File: src/rtl/seg7_page_display_pkg.sv
// Shared types for the paged 7-segment display: glyph codes, the glyph-to-
// segment table, the weekday glyph helper and the page-select mode encoding.
package seg7_page_display_pkg;

    typedef logic [4:0] glyph_t;

    // Page-select mode, derived combinationally from sel and auto_rotate.
    typedef enum logic [1:0] {
        MODE_DEFAULT = 2'd0,
        MODE_ROTATE  = 2'd1,
        MODE_MANUAL  = 2'd2
    } page_mode_e;

    // Codes 0..15 are the hex digits; 16..31 are letters and symbols.
    localparam glyph_t GLYPH_DASH  = 5'd16;
    localparam glyph_t GLYPH_BLANK = 5'd17;
    localparam glyph_t GLYPH_M     = 5'd18;
    localparam glyph_t GLYPH_o     = 5'd19;
    localparam glyph_t GLYPH_t     = 5'd20;
    localparam glyph_t GLYPH_u     = 5'd21;
    localparam glyph_t GLYPH_W     = 5'd22;
    localparam glyph_t GLYPH_E     = 5'd23;
    localparam glyph_t GLYPH_h     = 5'd24;
    localparam glyph_t GLYPH_F     = 5'd25;
    localparam glyph_t GLYPH_r     = 5'd26;
    localparam glyph_t GLYPH_S     = 5'd27;
    localparam glyph_t GLYPH_A     = 5'd28;
    localparam glyph_t GLYPH_d     = 5'd29;
    localparam glyph_t GLYPH_n     = 5'd30;
    localparam glyph_t GLYPH_P     = 5'd31;

    // Active-low GFEDCBA pattern for a glyph code. The table is written
    // active-high (lit = 1) for readability and inverted on return.
    function automatic logic [6:0] glyph_seg(input glyph_t code);
        logic [6:0] lit;
        lit = 7'h00;
        case (code)
            5'd0:  lit = 7'h3F;
            5'd1:  lit = 7'h06;
            5'd2:  lit = 7'h5B;
            5'd3:  lit = 7'h4F;
            5'd4:  lit = 7'h66;
            5'd5:  lit = 7'h6D;
            5'd6:  lit = 7'h7D;
            5'd7:  lit = 7'h07;
            5'd8:  lit = 7'h7F;
            5'd9:  lit = 7'h6F;
            5'd10: lit = 7'h77;
            5'd11: lit = 7'h7C;
            5'd12: lit = 7'h39;
            5'd13: lit = 7'h5E;
            5'd14: lit = 7'h79;
            5'd15: lit = 7'h71;
            5'd16: lit = 7'h40; // dash
            5'd17: lit = 7'h00; // blank
            5'd18: lit = 7'h37; // M (wide n)
            5'd19: lit = 7'h5C; // o
            5'd20: lit = 7'h78; // t
            5'd21: lit = 7'h1C; // u
            5'd22: lit = 7'h2A; // W (b, d, f)
            5'd23: lit = 7'h79; // E
            5'd24: lit = 7'h74; // h
            5'd25: lit = 7'h71; // F
            5'd26: lit = 7'h50; // r
            5'd27: lit = 7'h6D; // S
            5'd28: lit = 7'h77; // A
            5'd29: lit = 7'h5E; // d
            5'd30: lit = 7'h54; // n
            5'd31: lit = 7'h73; // P
        endcase
        return ~lit;
    endfunction

    // Two-letter weekday abbreviation, {left glyph, right glyph}.
    // 0 = Su, 1 = Mo, 2 = tu, 3 = WE, 4 = th, 5 = Fr, 6 = SA; 7 shows dashes.
    function automatic logic [9:0] week_day_glyphs(input logic [2:0] day_of_week);
        logic [9:0] g;
        g = {GLYPH_DASH, GLYPH_DASH};
        case (day_of_week)
            3'd0: g = {GLYPH_S, GLYPH_u};
            3'd1: g = {GLYPH_M, GLYPH_o};
            3'd2: g = {GLYPH_t, GLYPH_u};
            3'd3: g = {GLYPH_W, GLYPH_E};
            3'd4: g = {GLYPH_t, GLYPH_h};
            3'd5: g = {GLYPH_F, GLYPH_r};
            3'd6: g = {GLYPH_S, GLYPH_A};
            default: g = {GLYPH_DASH, GLYPH_DASH};
        endcase
        return g;
    endfunction

endpackage

File: src/rtl/seg7_page_display_scan.sv
// Digit scanner: walks a digit index every SCAN_DIV clocks and registers the
// matching segment slice together with its strobe so the two stay aligned.
module seg7_scan #(
    parameter int DIGITS   = 4,
    parameter int SCAN_DIV = 24000
) (
    input  logic                clk,
    input  logic                rst_n,
    input  logic [DIGITS*7-1:0] seg,
    output logic [6:0]          seg_mux,
    output logic [DIGITS-1:0]   dig_sel_n
);
    localparam int CNT_W = (SCAN_DIV > 1) ? $clog2(SCAN_DIV) : 1;
    localparam int IDX_W = (DIGITS > 1) ? $clog2(DIGITS) : 1;

    logic [CNT_W-1:0]  scan_cnt_q, scan_cnt_d;
    logic [IDX_W-1:0]  scan_idx_q, scan_idx_d;
    logic [6:0]        seg_mux_q, seg_mux_d;
    logic [DIGITS-1:0] dig_sel_n_q, dig_sel_n_d;

    // Slot timer, digit index, and the aligned segment/strobe pair.
    always_comb begin
        scan_cnt_d  = scan_cnt_q + CNT_W'(1);
        scan_idx_d  = scan_idx_q;
        if (scan_cnt_q == CNT_W'(SCAN_DIV - 1)) begin
            scan_cnt_d = '0;
            scan_idx_d = (scan_idx_q == IDX_W'(DIGITS - 1)) ? '0 : scan_idx_q + IDX_W'(1);
        end
        seg_mux_d   = seg[int'(scan_idx_q) * 7 +: 7];
        dig_sel_n_d = ~(DIGITS'(1) << scan_idx_q);
    end

    // Scanner registers; reset strobes digit 0 with a blank pattern.
    always_ff @(posedge clk or negedge rst_n) begin
        if (!rst_n) begin
            scan_cnt_q  <= '0;
            scan_idx_q  <= '0;
            seg_mux_q   <= 7'h7F;
            dig_sel_n_q <= ~DIGITS'(1);
        end else begin
            scan_cnt_q  <= scan_cnt_d;
            scan_idx_q  <= scan_idx_d;
            seg_mux_q   <= seg_mux_d;
            dig_sel_n_q <= dig_sel_n_d;
        end
    end

    assign seg_mux   = seg_mux_q;
    assign dig_sel_n = dig_sel_n_q;

endmodule

File: src/rtl/seg7_page_display.sv
// Paged 7-segment display: picks one of PAGES glyph pages (manual request,
// timed rotation or default page), applies digit blinking, decodes glyphs to
// static segments and feeds the multiplexed scanner.
module seg7_page_display
    import seg7_page_display_pkg::*;
#(
    parameter int DIGITS       = 4,
    parameter int PAGES        = 4,
    parameter int ROTATE_TICKS = 300,
    parameter int BLINK_TICKS  = 50,
    parameter int SCAN_DIV     = 24000
) (
    input  logic                        clk,
    input  logic                        rst_n,
    input  logic                        clk_en,
    input  logic [PAGES*DIGITS*5-1:0]   page_data,
    input  logic [PAGES-1:0]            sel,
    input  logic                        auto_rotate,
    input  logic [DIGITS-1:0]           blink_mask,
    output logic [DIGITS*7-1:0]         seg,
    output logic [6:0]                  seg_mux,
    output logic [DIGITS-1:0]           dig_sel_n,
    output logic [$clog2(PAGES)-1:0]    page
);
    localparam int PAGE_W = $clog2(PAGES);
    localparam int ROT_W  = $clog2(ROTATE_TICKS + 1);
    localparam int BL_W   = $clog2(BLINK_TICKS + 1);

    page_mode_e         mode;
    logic [PAGE_W-1:0]  sel_idx;
    logic [PAGE_W-1:0]  page_q, page_d;
    logic [ROT_W-1:0]   rot_cnt_q, rot_cnt_d;
    logic [BL_W-1:0]    blink_cnt_q, blink_cnt_d;
    logic               blink_phase_q, blink_phase_d;
    logic [DIGITS*7-1:0] seg_q, seg_d;

    // Mode and lowest-set request bit; scanning downward lets the lowest bit win.
    always_comb begin
        sel_idx = '0;
        for (int i = PAGES - 1; i >= 0; i--) begin
            if (sel[i]) sel_idx = PAGE_W'(i);
        end
        if (sel != '0)       mode = MODE_MANUAL;
        else if (auto_rotate) mode = MODE_ROTATE;
        else                 mode = MODE_DEFAULT;
    end

    // Next page and rotation counter; rotation continues from the held page.
    always_comb begin
        page_d    = PAGE_W'(PAGES - 1);
        rot_cnt_d = '0;
        case (mode)
            MODE_MANUAL: begin
                page_d = sel_idx;
            end
            MODE_ROTATE: begin
                page_d    = page_q;
                rot_cnt_d = rot_cnt_q;
                if (clk_en) begin
                    if (rot_cnt_q == ROT_W'(ROTATE_TICKS - 1)) begin
                        rot_cnt_d = '0;
                        page_d    = (page_q == PAGE_W'(PAGES - 1)) ? '0 : page_q + PAGE_W'(1);
                    end else begin
                        rot_cnt_d = rot_cnt_q + ROT_W'(1);
                    end
                end
            end
            default: begin
                page_d    = PAGE_W'(PAGES - 1);
                rot_cnt_d = '0;
            end
        endcase
    end

    // Free-running blink timer toggling the phase every BLINK_TICKS ticks.
    always_comb begin
        blink_cnt_d   = blink_cnt_q;
        blink_phase_d = blink_phase_q;
        if (clk_en) begin
            if (blink_cnt_q == BL_W'(BLINK_TICKS - 1)) begin
                blink_cnt_d   = '0;
                blink_phase_d = ~blink_phase_q;
            end else begin
                blink_cnt_d = blink_cnt_q + BL_W'(1);
            end
        end
    end

    // Decode the displayed page, blanking masked digits in the blink-off phase.
    always_comb begin
        seg_d = '1;
        for (int d = 0; d < DIGITS; d++) begin
            if (blink_phase_q && blink_mask[d])
                seg_d[d*7 +: 7] = 7'h7F;
            else
                seg_d[d*7 +: 7] = glyph_seg(page_data[(int'(page_q) * DIGITS + d) * 5 +: 5]);
        end
    end

    // State registers; reset lands on the default page with everything blank.
    always_ff @(posedge clk or negedge rst_n) begin
        if (!rst_n) begin
            page_q        <= PAGE_W'(PAGES - 1);
            rot_cnt_q     <= '0;
            blink_cnt_q   <= '0;
            blink_phase_q <= 1'b0;
            seg_q         <= '1;
        end else begin
            page_q        <= page_d;
            rot_cnt_q     <= rot_cnt_d;
            blink_cnt_q   <= blink_cnt_d;
            blink_phase_q <= blink_phase_d;
            seg_q         <= seg_d;
        end
    end

    assign seg  = seg_q;
    assign page = page_q;

    seg7_scan #(
        .DIGITS   (DIGITS),
        .SCAN_DIV (SCAN_DIV)
    ) u_scan (
        .clk       (clk),
        .rst_n     (rst_n),
        .seg       (seg_q),
        .seg_mux   (seg_mux),
        .dig_sel_n (dig_sel_n)
    );

endmodule
File: config.mk
export PLATFORM = asap7
export DESIGN_NAME = seg7_page_display
export DESIGN_NICKNAME = d
export VERILOG_FILES = /design/src/rtl/seg7_page_display_pkg.sv /design/src/rtl/seg7_page_display_scan.sv /design/src/rtl/seg7_page_display.sv
export SDC_FILE = /design/constraint.sdc
export NUM_CORES = 1
export LEC_CHECK = 0
export BUFFER_PORTS_ARGS = -buffer_cell BUFx2_ASAP7_75t_R
export CAP_MARGIN = 25
export CORE_MARGIN = 3
export CORE_UTILIZATION = 35
export CORNER = BC
export DETAILED_ROUTE_END_ITERATION = 8
export GPL_TIMING_DRIVEN = 0
export PLACE_DENSITY = 0.6
export SKIP_CTS_REPAIR_TIMING = 1
export SLEW_MARGIN = 20
export SYNTH_ARGS = -nofsm -noshare
export SYNTH_HDL_FRONTEND = slang
export SYNTH_SLANG_ARGS = --single-unit
File: constraint.sdc
# times in ps, capacitances in fF
create_clock -name clk -period 660 [get_ports clk]
set_input_delay 165 -clock clk [delete_from_list [all_inputs] [get_ports clk]]
set_output_delay 165 -clock clk [all_outputs]
set_load 0.5 [all_outputs]
=== After elaboration in Yosys (flattened, before gate mapping) ===
Memories as Yosys holds them, arrays and structs flattened.
Cells that the tools add are included.

* Register bits after elaboration: 74
* Bits in read-only memories: 896
* Bits of input ports: 92
* Output and inout bits: 41
* Word-level logic and storage cells: 78
* Memories: 4

{| class="wikitable"
|+ Memory list
! name !! words !! bits a word !! rd ports !! clocked after Yosys merged registers in !! wr ports !! RTL line !! source
|-
| (name not given) || 32 || 7 || 1 || 0 || 0 || seg7_page_display_pkg.sv:37 || <nowiki>case (code)</nowiki>
|-
| (name not given) || 32 || 7 || 1 || 0 || 0 || seg7_page_display_pkg.sv:37 ||
|-
| (name not given) || 32 || 7 || 1 || 0 || 0 || seg7_page_display_pkg.sv:37 ||
|-
| (name not given) || 32 || 7 || 1 || 0 || 0 || seg7_page_display_pkg.sv:37 ||
|}

* Add/subtract/negate cells: 8
* $mul: 5
* Eq/ne operators: 9
* Shifts and indexed selects: 6
* Muxes and demuxes: 24
* Bitwise gates (word level): 6
* Reduce and logical (&&, ||, !) cells: 7

{| class="wikitable"
|+ Operators by type and width
! cell !! count
|-
| $shiftx 80x9->5 || 3
|-
| $shiftx 80x8->5 || 1
|-
| $mux 7 || 8
|-
| $shiftx 28x32->7 || 1
|-
| $not 7->7 || 4
|-
| $mux 9 || 3
|-
| $mul 5x3->8 const B || 3
|-
| $mux 2 || 9
|-
| $add 15x1->15 const B || 1
|-
| $eq 15x15->1 const B || 1
|-
| $mux 15 || 1
|-
| $add 4x2->5 const B || 2
|-
| $mul 2x3->5 const B || 2
|-
| $add 9x1->9 const B || 1
|-
| $eq 9x9->1 const B || 1
|-
| $add 6x1->6 const B || 1
|-
| $eq 2x2->1 const B || 3
|-
| $eq 6x6->1 const B || 1
|-
| $mux 6 || 1
|-
| $add 4x1->5 const B || 1
|-
| $add 2x1->2 const B || 2
|-
| $logic_and 1x1->1 || 4
|-
| $ne 2x2->1 const B || 2
|-
| $not 4->4 || 1
|-
| other kinds (7) || 8
|}

=== Depth between registers and ports, before layout ===
Gate-level depths: netlist (run 1).
An unclocked memory read counts as a cell.

* Word-level depth: 7
* Gate-level depth with buffers: 9
* Mapped depth without buffers: 6

=== Modules after synthesis ===
A second synthesis (run 1) with hierarchy kept.

* Cell total of the unflattened synthesis: 703
* Area total of the unflattened synthesis: 94.056 um2

{| class="wikitable"
|+ Modules (own cells, without submodules)
! module !! instances !! cells each !! area each (um2) !! seq. area each (um2)
|-
| seg7_page_display || 1 || 558 || 72.871 || 17.438
|-
| seg7_scan || 1 || 145 || 21.185 || 10.614
|}

=== Worst setup path after synthesis (run 1) ===
No wires, ideal clock.

* Kind: input to register
* Start: input port auto_rotate
* End: register rot_cnt_q[7]
* Setup time: 14.7 ps
* Data arrival time: 309.7 ps
* Required time: 645.3 ps
* Slack: 335.6 ps
* Stages: 7
* Path buffers: 1
* Path through: INVx1 > OR5x1 > BUFx2 > OAI21x1 > OR4x1 > XOR2x2 > AND2x2

* Longest elaborated chain between the ends: 4
* Elaborated cells on any way between the ends: 5
* Those cells by class: eq/ne: 2; mux: 3

{| class="wikitable"
|+ Ends and longest elaborated chain
! what !! RTL line !! source
|-
| from (decl) || seg7_page_display.sv:18 || <nowiki>input logic auto_rotate,</nowiki>
|-
| $mux 1 * || seg7_page_display.sv:44 || <nowiki>else if (auto_rotate) mode = MODE_ROTATE;</nowiki>
|-
| $mux 2 * || seg7_page_display.sv:43 || <nowiki>if (sel != '0) mode = MODE_MANUAL;</nowiki>
|-
| $eq 2x1->1 * || seg7_page_display.sv:52 || <nowiki>case (mode)</nowiki>
|-
| $ne 2x2->1 (no source line) or $mux 9 (tied branches) || -- ||
|-
| to (signal assigned) || seg7_page_display.sv:110 || <nowiki>rot_cnt_q <= rot_cnt_d;</nowiki>
|-
| to (decl) || seg7_page_display.sv:32 || <nowiki>logic [ROT_W-1:0] rot_cnt_q, rot_cnt_d;</nowiki>
|}

Mark *: on every way between the ends. The rest lies on a longest branch, timed or not.
A chain may end at the register's enable or synchronous reset.

=== Worst setup path after layout (run 1) ===
* Start: register page_q[0], in the netlist page[0]
* End: output port page[0]

{| class="wikitable"
|+ RTL lines
! what !! RTL line !! source
|-
| from (decl) || seg7_page_display.sv:31 || <nowiki>logic [PAGE_W-1:0] page_q, page_d;</nowiki>
|-
| from (signal assigned) || seg7_page_display.sv:103 || <nowiki>page_q <= PAGE_W'(PAGES - 1);</nowiki>
|-
| from (signal assigned) || seg7_page_display.sv:109 || <nowiki>page_q <= page_d;</nowiki>
|-
| to (decl) || seg7_page_display.sv:23 || <nowiki>output logic [$clog2(PAGES)-1:0] page</nowiki>
|}

No word-level cell between the ends.

==> summary.txt, run 1 <==
Die
  • FP Rows: 59
  • Die footprint: 497 µm²
  • Die Y: 22.3 µm
  • Chip width: 22.3 µm
  • Initial Utilization: 35.9%
  • I/O pins: 133
  • Core area: 259 µm²

GRT
  • Largest net degree at the start of global routing: 41
  • Grt peak-use layer: M2
  • Grt M4 use: 3.50%
  • Global-route wire length before repair: 3780 µm
  • GR M2 Demand/Resource: 13.5%
  • Vias in the first global route: 6540
  • Global Route Usage Sum: 5.93%
  • Grt ovf: 0
  • Grt M3 use: 9.84%

Setup path
  • Worst setup SP type: register
  • WP buf/inv: 3
  • Setup crit end kind: primary output
  • Worst EP arrival: 180 ps
  • Crit path largest cell delay: 57 ps
  • Most frequent CP cell: BUFx2
  • Delay-heaviest family, CP: buffers and inverters
  • Critical path peak fanout: 10
  • CP required: 495 ps
  • Cell Chain, Critical Path: INVx3 > BUFx2 > BUFx2
  • CP Class: register to primary output
  • CP max stage cell: DFFASRHQNx1

Route
  • Initial drt markers: 126
  • Routed Antenna Nets: 0
  • First drt pass iteration count: 4
  • Drt total wl: 2510 µm
  • Vias: 7278
  • DR WL/cell: 2.45 µm
  • DR vias/cell: 7.09
  • Post-route DRC: 0

STA
  • RSZ-0062 raised after global routing: false
  • Endpoints failing hold: 0
  • Final Worst Setup Slack: 315 ps
  • Period utilization: 52.3%
  • Setup violators final: 0
  • Final Critical Period: 345 ps
  • Final number of max-transition violations: 0
  • Upper clock frequency limit: 2900 MHz
  • Actual slew at the worst max-slew pin: 105 ps
  • Slew Limit Headroom: 67.0%
  • Clk_skew: 4.32 ps
  • Setup TNS: 0 ps

Placement
  • Routability Congestion: 0.553
  • Placed Area: 109 µm²
  • # placed instances: 1011
  • Buffers on Ports: 131
  • Dpl hpwl: 2060 µm
  • Pre-CTS setup slack: 313 ps

Cells and area
  • Layout area overhead: 19.7%
  • Antenna fix cells: 0
  • Layout cell share with drive strength beyond 1: 47.1%
  • Layout Cells excl Fill: 1027
  • Multi-input gate area: 58.3 µm²
  • Nets@finish: 996
  • Fin area: 111 µm²
  • Fillers: 1376
  • Seq. cell area: 28.1 µm²

Synthesis
  • Most frequent cells after synthesis: 74 x DFFASRHQNx1, 71 x INVx1, 63 x AND2x2
  • Cells after synthesis: 688
  • Most used DFF post-synth: DFFASRHQNx1
  • Top-count cell post-synth: DFFASRHQNx1
  • Compound-cell area share of the yosys netlist: 33.2%
  • Adder-cell share of the synthesized area: 0%
  • XOR/XNOR Fraction of Synth Area: 5.02%
  • Ys async rst share: 100%
  • Simple-Gate Fraction of Synth Area: 24.5%
  • Largest family of logic cells by synthesized area: compound AO/OA/AOI/OAI gates
  • Mapped Area: 92.9 µm²
  • Yosys top cell by area: DFFASRHQNx1
  • Mean Syn Cell Area: 0.135 µm²
  • Synth top area share: 30.2%
  • Synth Warn #: 1
  • Sequential area share after synthesis: 30.2%
  • Top post-synthesis cells by area: DFFASRHQNx1 30%, AO211x2 8.5%, AND2x2 5.9%, NAND2x1 5.4%, OA211x2 5.0%
  • Flops & latches, synth: 74
  • Unique cell type count in the Yosys netlist: 46

Clock network
  • Root buf cell: BUFx4
  • Skew-Pair Late Insertion Delay: 50 ps
  • CTS tree: built
  • TritonCTS sink count: 74
  • Number of buffers created by CTS: 9
  • Clk slew on worst S/H paths: 19 ps
  • CTS H-Tree Depth: 3
  • Clock Path Buffers: 2

Min path
  • Hold Crit Class: register to register

Run status
  • Status: finished, final reports clean

Power and ir drop
  • Worst IR Drop VDD: 1.86 mV
  • Leak Pwr: 59.0 nW
  • Cell Pwr Density: 5310 nW/µm²

Run
  • Maxcap violations: 0
placed cells by master (no fill, tap or decap), types with 3 or more instances in the layout:
cell type    Yosys  layout
BUFx2           27     158
DFFASRHQNx1     74      74
TIEHIx1          1      74
INVx1           71      71
AND2x2          63      63
NAND2x1         57      57
AO21x1          41      41
OA211x2         40      40
AO211x2         34      34
OA21x2          27      27
OR3x1           23      23
NOR2x1          23      23
AND3x1          22      22
OAI21x1         22      22
OR2x2           20      20
XNOR2x2         18      18
AO32x1          14      14
AOI211x1        11      11
XOR2x2          10      10
BUFx3            8       9
BUFx4            0       9
AO221x1          8       8
OR4x1            7       7
AND4x1           7       7
OR5x1            6       6
AO22x1           6       6
AOI21x1          5       5
NAND3x1          4       4
AOI22x1          4       4
OA222x2          4       4
OR3x4            3       3
BUFx4f           3       3
INVx5            0       3
registers in the layout, summed over array words and instances, names as in the netlist:
name               count
blink_cnt_q            6
seg                   28
blink_phase_q          1
u_scan.scan_idx_q      2
u_scan.scan_cnt_q     15
rot_cnt_q              9
page                   2
u_scan.dig_sel_n       4
u_scan.seg_mux         7
path summary, 6_finish.rpt:
| kind | startpoint | endpoint | slack, ps | cells past startpoint |
|---|---|---|---|---|
| min in group asynchronous | rst_n | u_scan.dig_sel_n[0]$_DFF_PN0_ | 129 | 1 |
| min | u_scan.scan_cnt_q[0]$_DFF_PN0_ | u_scan.scan_cnt_q[0]$_DFF_PN0_ | 40 | 0 |
| max reg2reg | page[0]$_DFFE_PN1P_ | seg[15]$_DFF_PN1_ | 405 | 7 |
| max | page[0]$_DFFE_PN1P_ | page[0] | 315 | 3 |
| min reg2reg | u_scan.scan_cnt_q[0]$_DFF_PN0_ | u_scan.scan_cnt_q[0]$_DFF_PN0_ | 40 | 0 |
| max in group asynchronous | rst_n | page[0]$_DFFE_PN1P_ | 444 | 2 |
power breakdown:
group	switching [mW]	internal (mW)	total [mW]
sequential	0.0184	0.169	0.187
combinational	0.140	0.144	0.283
clock	0.0636	0.0558	0.119
logic make-up after synthesis:
logic type,after synthesis
DFF,74
other,1
and+or+nand+nor,246
buffers and inverters,112
AOI/OAI and AO/OA,226
xor gates and xnor gates,29
area by class of cell:
type | instances | share of cell area [%]
multi-input combinational | 501 | 52.4
sequential | 74 | 25.2
timing repair buffer | 132 | 8.89
tap | 118 | 3.10
buffer | 40 | 2.98
tie | 74 | 2.91
inverter | 72 | 2.86
clock buffer | 12 | 1.26
clock inverter | 4 | 0.341
stage by stage:
step / hold WS, ps / power (mW) / util (%)
final: 40.3 / 0.590 / 42.9
after global routing: 41.6 / 0.614 / 42.9
after CTS: 40.1 / 0.594 / 42.9
after detailed placement: 42.5 / 0.477 / 42.2
after global placement: 43.0 / 0.476 / 42.1
after floorplan: 40.1 / 0.405 / -
metal layers:
layer	routed length, µm	vias up
M7	0	-
M1	-	2812
M3	1030	418
M5	155	0
M4	323	86
M2	1000	3962
M6	0	0
(Power assumes the default switching activity.)
==> run 2: changes to the inputs <==
PLACE_DENSITY = 0.62   (was 0.6)
clock period = 277 ps   (was 660 ps; I/O delays follow)
==> run 2 against run 1 <==
Against the previous run: sequential power up 140%; count of clock-buffer cells in the layout unchanged; setup slack worse by 290 ps; largest cell class unchanged.
==> summary.txt, run 2 (synthesis gave the netlist of run 1 again) <==
Run status
  • Status: finished, final reports clean

Power and ir drop
  • Gate power share: 47.9% (about the same)
  • Internal power: 879 µW (+140%)
  • Switching power: 532 µW (+140%)
  • Power share of the sequential group: 31.6% (about the same)
  • Leak Pwr: 59.4 nW (+0.58%)
  • Net Sw Frac: 37.7% (+0.12 points)
  • Clock network power share: 20.5% (+0.3 points)
  • Cell Pwr Density: 12700 nW/µm² (+140%)
  • Overall Power: 1.41 mW (+140%)
  • Worst IR Drop VDD: 5.40 mV (+190%)

Route
  • Post-route DRC: 0 (unchanged)
  • M2 WL: 1040 µm (+3.2%)
  • M3 WL: 1080 µm (+4.5%)
  • First drt pass iteration count: 4 (unchanged)
  • Vias: 7223 (-0.76%)
  • DR vias/cell: 7.03 (-0.85%)
  • Initial drt markers: 201 (+60%)
  • Drt total wl: 2550 µm (+1.4%)
  • Routed Antenna Nets: 0 (unchanged)
  • DR WL/cell: 2.48 µm (+1.3%)
  • M4 wire len: 308 µm (-4.6%)

Die
  • Initial Utilization: 35.9% (unchanged)
  • FP Rows: 59 (unchanged)
  • Die footprint: 497 µm² (unchanged)
  • Chip width: 22.3 µm (unchanged)
  • I/O pins: 133 (unchanged)
  • Core area: 259 µm² (unchanged)
  • Die Y: 22.3 µm (unchanged)

Placement
  • Buffers on Ports: 131 (unchanged)
  • Dpl hpwl: 2090 µm (+1.7%)
  • # placed instances: 1012 (+0.099%)
  • Routability Congestion: 0.556 (+0.69%)

STA
  • Upper clock frequency limit: 3940 MHz
  • Setup violators final: 0 (unchanged)
  • Slew Limit Headroom: 81.0% (+14 points)
  • Actual slew at the worst max-slew pin: 60.7 ps (-44.8 ps)
  • Setup TNS: 0 ps (unchanged)
  • Final Critical Period: 254 ps
  • Final hold slack: 28.9 ps (-11.3 ps)
  • Period utilization: 91.6%
  • Final number of max-transition violations: 0 (unchanged)
  • RSZ-0062 raised after global routing: false
  • Clk_skew: 3.50 ps (-0.820 ps)
  • Endpoints failing hold: 0 (unchanged)

Setup path
  • CP Class: register to register
  • Critical path peak fanout: 10 (unchanged)
  • CP required: 311 ps (-184 ps)
  • RR Startpoint: page[0]$_DFFE_PN1P_
  • R2R Setup Slk: 23 ps (-382 ps)
  • Reg2Reg Capture Point: seg[9]$_DFF_PN1_
  • Worst setup SP type: register
  • Worst EP arrival: 287 ps (+107 ps)
  • Setup crit end kind: register
  • Crit. Startpoint: page[0]$_DFFE_PN1P_
  • Reg2Reg Depth: 9 (+2)

Clock network
  • Clk slew on worst S/H paths: 19 ps (about the same)
  • Skew-Pair Late Insertion Delay: 49 ps (about the same)
  • TritonCTS sink count: 74 (unchanged)
  • Clock Path Buffers: 2 (unchanged)
  • Root buf cell: BUFx4
  • CTS H-Tree Depth: 3 (unchanged)
  • CTS tree: built
  • Number of buffers created by CTS: 9 (unchanged)

Cells and area
  • Final core occ: 43.1% (+0.13 points)
  • Most frequent cells in the layout: 158 x BUFx2, 74 x DFFASRHQNx1, 74 x TIEHIx1, 71 x INVx1, 63 x AND2x2
  • Nets@finish: 997 (+0.10%)
  • Layout area overhead: 20.1%
  • Largest register FFs: 28 (unchanged)
  • Layout Cells excl Fill: 1028 (+0.097%)
  • Most common library cell in the layout ignoring fill and taps: BUFx2
  • Antenna fix cells: 0 (unchanged)
  • Layout cell share with drive strength beyond 1: 47.1% (+0.058 points)

GRT
  • Global-route wire length before repair: 3810 µm (+0.95%)
  • Grt ovf: 0 (unchanged)
  • Largest net degree at the start of global routing: 40 (-2.4%)
  • Vias in the first global route: 6575 (+0.54%)
  • Global Route Usage Sum: 6.01% (+0.077 points)

Run
  • Maxcap violations: 0 (unchanged)

Min path
  • Hold Crit Class: primary input to asynchronous set/reset pin
-- run 2: power groups by stage --
stage	Sequential, mW	Combinational (mW)	Clock, mW
3_5_place_dp	0.456	0.681	0
5_1_grt	0.449	0.713	0.303
2_1_floorplan	0.447	0.517	0
4_1_cts	0.446	0.681	0.295
6_report	0.446	0.677	0.289
3_3_place_gp	0.457	0.674	0
-- run 2: through the flow --
stage	setup slack [ps]	area (µm²)
4_1_cts	23.4	112
3_3_place_gp	27.0	109
3_5_place_dp	26.7	110
5_1_grt	16.0	112
2_1_floorplan	46.6	96.1
6_report	23.2	112
-- run 2: metal layers --
layer  GRT usage [%]  vias up  part of all wire (%)
M1                 -     2814                     -
M2              13.9     3964                    41
M3              10.4      372                    42
M4              3.12       73                    12
M5              2.12        0                   5.0
M6                 0        0                     0
M7                 0        -                     0
-- run 2: critical path: stages (launching register included) --
cell	delay, ps
DFFASRHQNx1	57
BUFx6f	24
BUFx6f	18
NAND2x1	10
OA211x2	26
NOR2x1	11
BUFx3	21
OA211x2	30
AO32x1	24
OAI21x1	12
-- run 2: how the worst max path moves through the flow --
stage / end / slack, ps
final: seg[9]$_DFF_PN1_ / 23
after global routing: seg[9]$_DFF_PN1_ / 16
after CTS: page[0] / 23
after detailed placement: rot_cnt_q[7]$_DFFE_PN0P_ / 27
after global placement: rot_cnt_q[7]$_DFFE_PN0P_ / 27
after floorplan: seg[16]$_DFF_PN1_ / 47
-- run 2: final cells by class --
type,count,area [µm²]
Fill cell,1391,147
Multi-Input combinational cell,501,58.3
Sequential cell,74,28.1
Timing Repair Buffer,133,10.2
Tap cell,118,3.44
Buffer,40,3.31
Tie cell,74,3.24
Inverter,72,3.18
Clock buffer,12,1.40
Clock inverter,4,0.394
==> run 3: changes to the inputs <==
ABC_AREA = 1   (was not set)
==> run 3 against run 2 <==
Against the previous run: cell count increased by 17%; largest cell class unchanged; combinational power up 29%; sequential share of layout area shrank 2.0 points; maximum frequency is 1.9% lower; global-route usage is essentially flat; utilization fell by 0.73 points; die area is 7.4% higher; clock skew up 0.18 ps; clock power is 13% lower; flip-flop and latch count is the same; count of clock-buffer cells in the layout is 2 lower; wire length rose by 4.7%; critical path type is now register to primary output; highest routed layer unchanged.
==> summary.txt, run 3 <==
GRT
  • Grt ovf: 0 (unchanged)
  • Vias in the first global route: 7015 (+6.7%)
  • Global Route Usage Sum: 5.99% (-0.018 points)
  • Largest net degree at the start of global routing: 33 (-18%)
  • Global-route wire length before repair: 4030 µm (+5.6%)

Synthesis
  • Cells after synthesis: 855 (+24%)
  • Top-count cell post-synth: NAND2x1
  • Unique cell type count in the Yosys netlist: 34 (-26%)
  • Flops & latches, synth: 74 (unchanged)
  • Ys async rst share: 100% (unchanged)
  • Yosys top cell by area: DFFASRHQNx1
  • Sequential area share after synthesis: 27.4% (-2.8 points)
  • Top post-synthesis cells by area: DFFASRHQNx1 27%, NAND2x1 13%, OAI21x1 11%, AOI21x1 9.6%, NOR2x1 8.4%
  • Mapped Area: 102 µm² (+10%)
  • Mean Syn Cell Area: 0.120 µm² (-11%)
  • Most used DFF post-synth: DFFASRHQNx1
  • Synth top area share: 27.4% (-2.8 points)
  • Most frequent cells after synthesis: 148 x NAND2x1, 125 x INVx1, 98 x NOR2x1
  • Synth Warn #: 1 (unchanged)

Setup path
  • Worst setup SP type: register
  • Critical path peak fanout: 10 (unchanged)
  • Setup crit end kind: primary output
  • Reg2Reg Depth: 10 (+1)
  • R2R Setup Slk: 30 ps (+6 ps)
  • Crit. Startpoint: page[0]$_DFFE_PN1P_
  • RR Startpoint: page[0]$_DFFE_PN1P_
  • Reg2Reg Capture Point: seg[11]$_DFF_PN1_
  • CP Class: register to primary output
  • Worst EP arrival: 189 ps (-98 ps)
  • CP required: 208 ps (-103 ps)

Clock network
  • CTS tree: built
  • Root buf cell: BUFx4
  • Clock Path Buffers: 2 (unchanged)
  • TritonCTS sink count: 74 (unchanged)
  • Clk slew on worst S/H paths: 20 ps (about the same)
  • CTS H-Tree Depth: 3 (unchanged)
  • Number of buffers created by CTS: 9 (unchanged)
  • Skew-Pair Late Insertion Delay: 49 ps (about the same)

Cells and area
  • Fillers: 1526 (+9.7%)
  • Layout cell share with drive strength beyond 1: 26.8% (-20 points)
  • Most common library cell in the layout ignoring fill and taps: NAND2x1
  • Antenna fix cells: 0 (unchanged)
  • Most frequent cells in the layout: 148 x NAND2x1, 133 x BUFx2, 125 x INVx1, 98 x NOR2x1, 95 x OAI21x1
  • Layout area overhead: 18.2%
  • Largest register FFs: 28 (unchanged)
  • Nets@finish: 1165 (+17%)

Placement
  • Routability Congestion: 0.558 (+0.23%)
  • Buffers on Ports: 132 (+0.76%)
  • Dpl hpwl: 2250 µm (+7.6%)

Run status
  • Status: finished, final reports clean

Route
  • DR WL/cell: 2.22 µm (-10%)
  • Initial drt markers: 208 (+3.5%)
  • Drt total wl: 2670 µm (+4.7%)
  • DR vias/cell: 6.44 (-8.3%)
  • Vias: 7745 (+7.2%)
  • Routed Antenna Nets: 0 (unchanged)
  • First drt pass iteration count: 4 (unchanged)
  • Post-route DRC: 0 (unchanged)

STA
  • Setup TNS: 0 ps (unchanged)
  • Upper clock frequency limit: 3870 MHz (-1.9%)
  • Clk_skew: 3.68 ps (+0.179 ps)
  • Final Critical Period: 259 ps (+4.82 ps)
  • RSZ-0062 raised after global routing: false
  • Final number of max-transition violations: 0 (unchanged)
  • Slew Limit Headroom: 72.4% (-8.6 points)
  • Setup violators final: 0 (unchanged)
  • Actual slew at the worst max-slew pin: 88.3 ps (+27.6 ps)
  • Period utilization: 93.4% (+1.7 points)
  • Endpoints failing hold: 0 (unchanged)

Die
  • Die Y: 23.1 µm (+3.6%)
  • Core area: 286 µm² (+10%)
  • Initial Utilization: 35.8% (-0.043 points)
  • I/O pins: 133 (unchanged)
  • FP Rows: 62 (+5.1%)
  • Die footprint: 534 µm² (+7.4%)
  • Chip width: 23.1 µm (+3.6%)

Power and ir drop
  • Overall Power: 1.62 mW (+15%)
  • Cell Pwr Density: 13400 nW/µm² (+6.0%)
  • Worst IR Drop VDD: 3.78 mV (-30%)
  • Leak Pwr: 63.9 nW (+7.6%)

Run
  • Maxcap violations: 0 (unchanged)

Min path
  • Hold Crit Class: primary input to asynchronous set/reset pin
run 3: how the worst max path moves through the flow:
stage | end | cells past startpoint
after CTS | page[0] | 5
after floorplan | seg[1]$_DFF_PN1_ | 10
final | page[0] | 5
after global placement | seg[1]$_DFF_PN1_ | 10
after detailed placement | seg[1]$_DFF_PN1_ | 10
after global routing | page[0] | 5
run 3: cell type report:
class                   count  area [µm²]  area share [%]
plain buffers              23        3.11            2.57
clock buffers              10       0.991           0.820
clock inverters             6       0.510           0.422
inverters                 132        5.99            4.96
multi-input cells         625        65.1            53.9
flip-flops and latches     74        28.1            23.2
well taps                 124        3.62            2.99
tie cells                  74        3.24            2.68
repair buffers            134        10.3            8.50
run 3: kinds of logic (layout without fill, tap and decap cells):
group / after synthesis / in the layout / synth area share (%)
simple gates: 355 / 355 / 32.7
compound gates: 255 / 255 / 28.6
buf+inv: 155 / 305 / 8.89
flops: 74 / 74 / 27.4
xor+xnor: 15 / 15 / 2.35
other cells: 1 / 74 / 0.0427
run 3: through the flow:
step           hold slack, ps  instance area, µm²  worst slack [ps]  utilization [%]  cells
4_1_cts                  25.4                 121              22.0             42.3   1202
5_1_grt                  24.4                 121              12.6             42.3   1202
3_3_place_gp             36.6                 119              37.7             41.6   1184
3_5_place_dp             37.6                 119              38.3             41.8   1186
2_1_floorplan            35.0                 106              59.9                -    928
6_report                 25.8                 121              18.4             42.3   1202
run 3: power by group:
group          switching [mW]  leakage (nW)  internal [mW]
clock                   0.154          1.10         0.0959
combinational           0.526          54.3          0.349
sequential             0.0381          8.48          0.460
run 3: layer usage:
layer | global-route usage (%) | wire [µm]
M4 | 4.71 | 444
M3 | 10.6 | 1170
M7 | 0 | 0
M2 | 12.8 | 985
M5 | 1.27 | 70
M6 | 0 | 0
run 3: worst max-delay path, cell delays in order, from the launching register on:
cell and delay [ps]:
DFFASRHQNx1 46, BUFx6f 21, INVx8 12, BUFx12f 17, BUFx12f 16, BUFx2 17
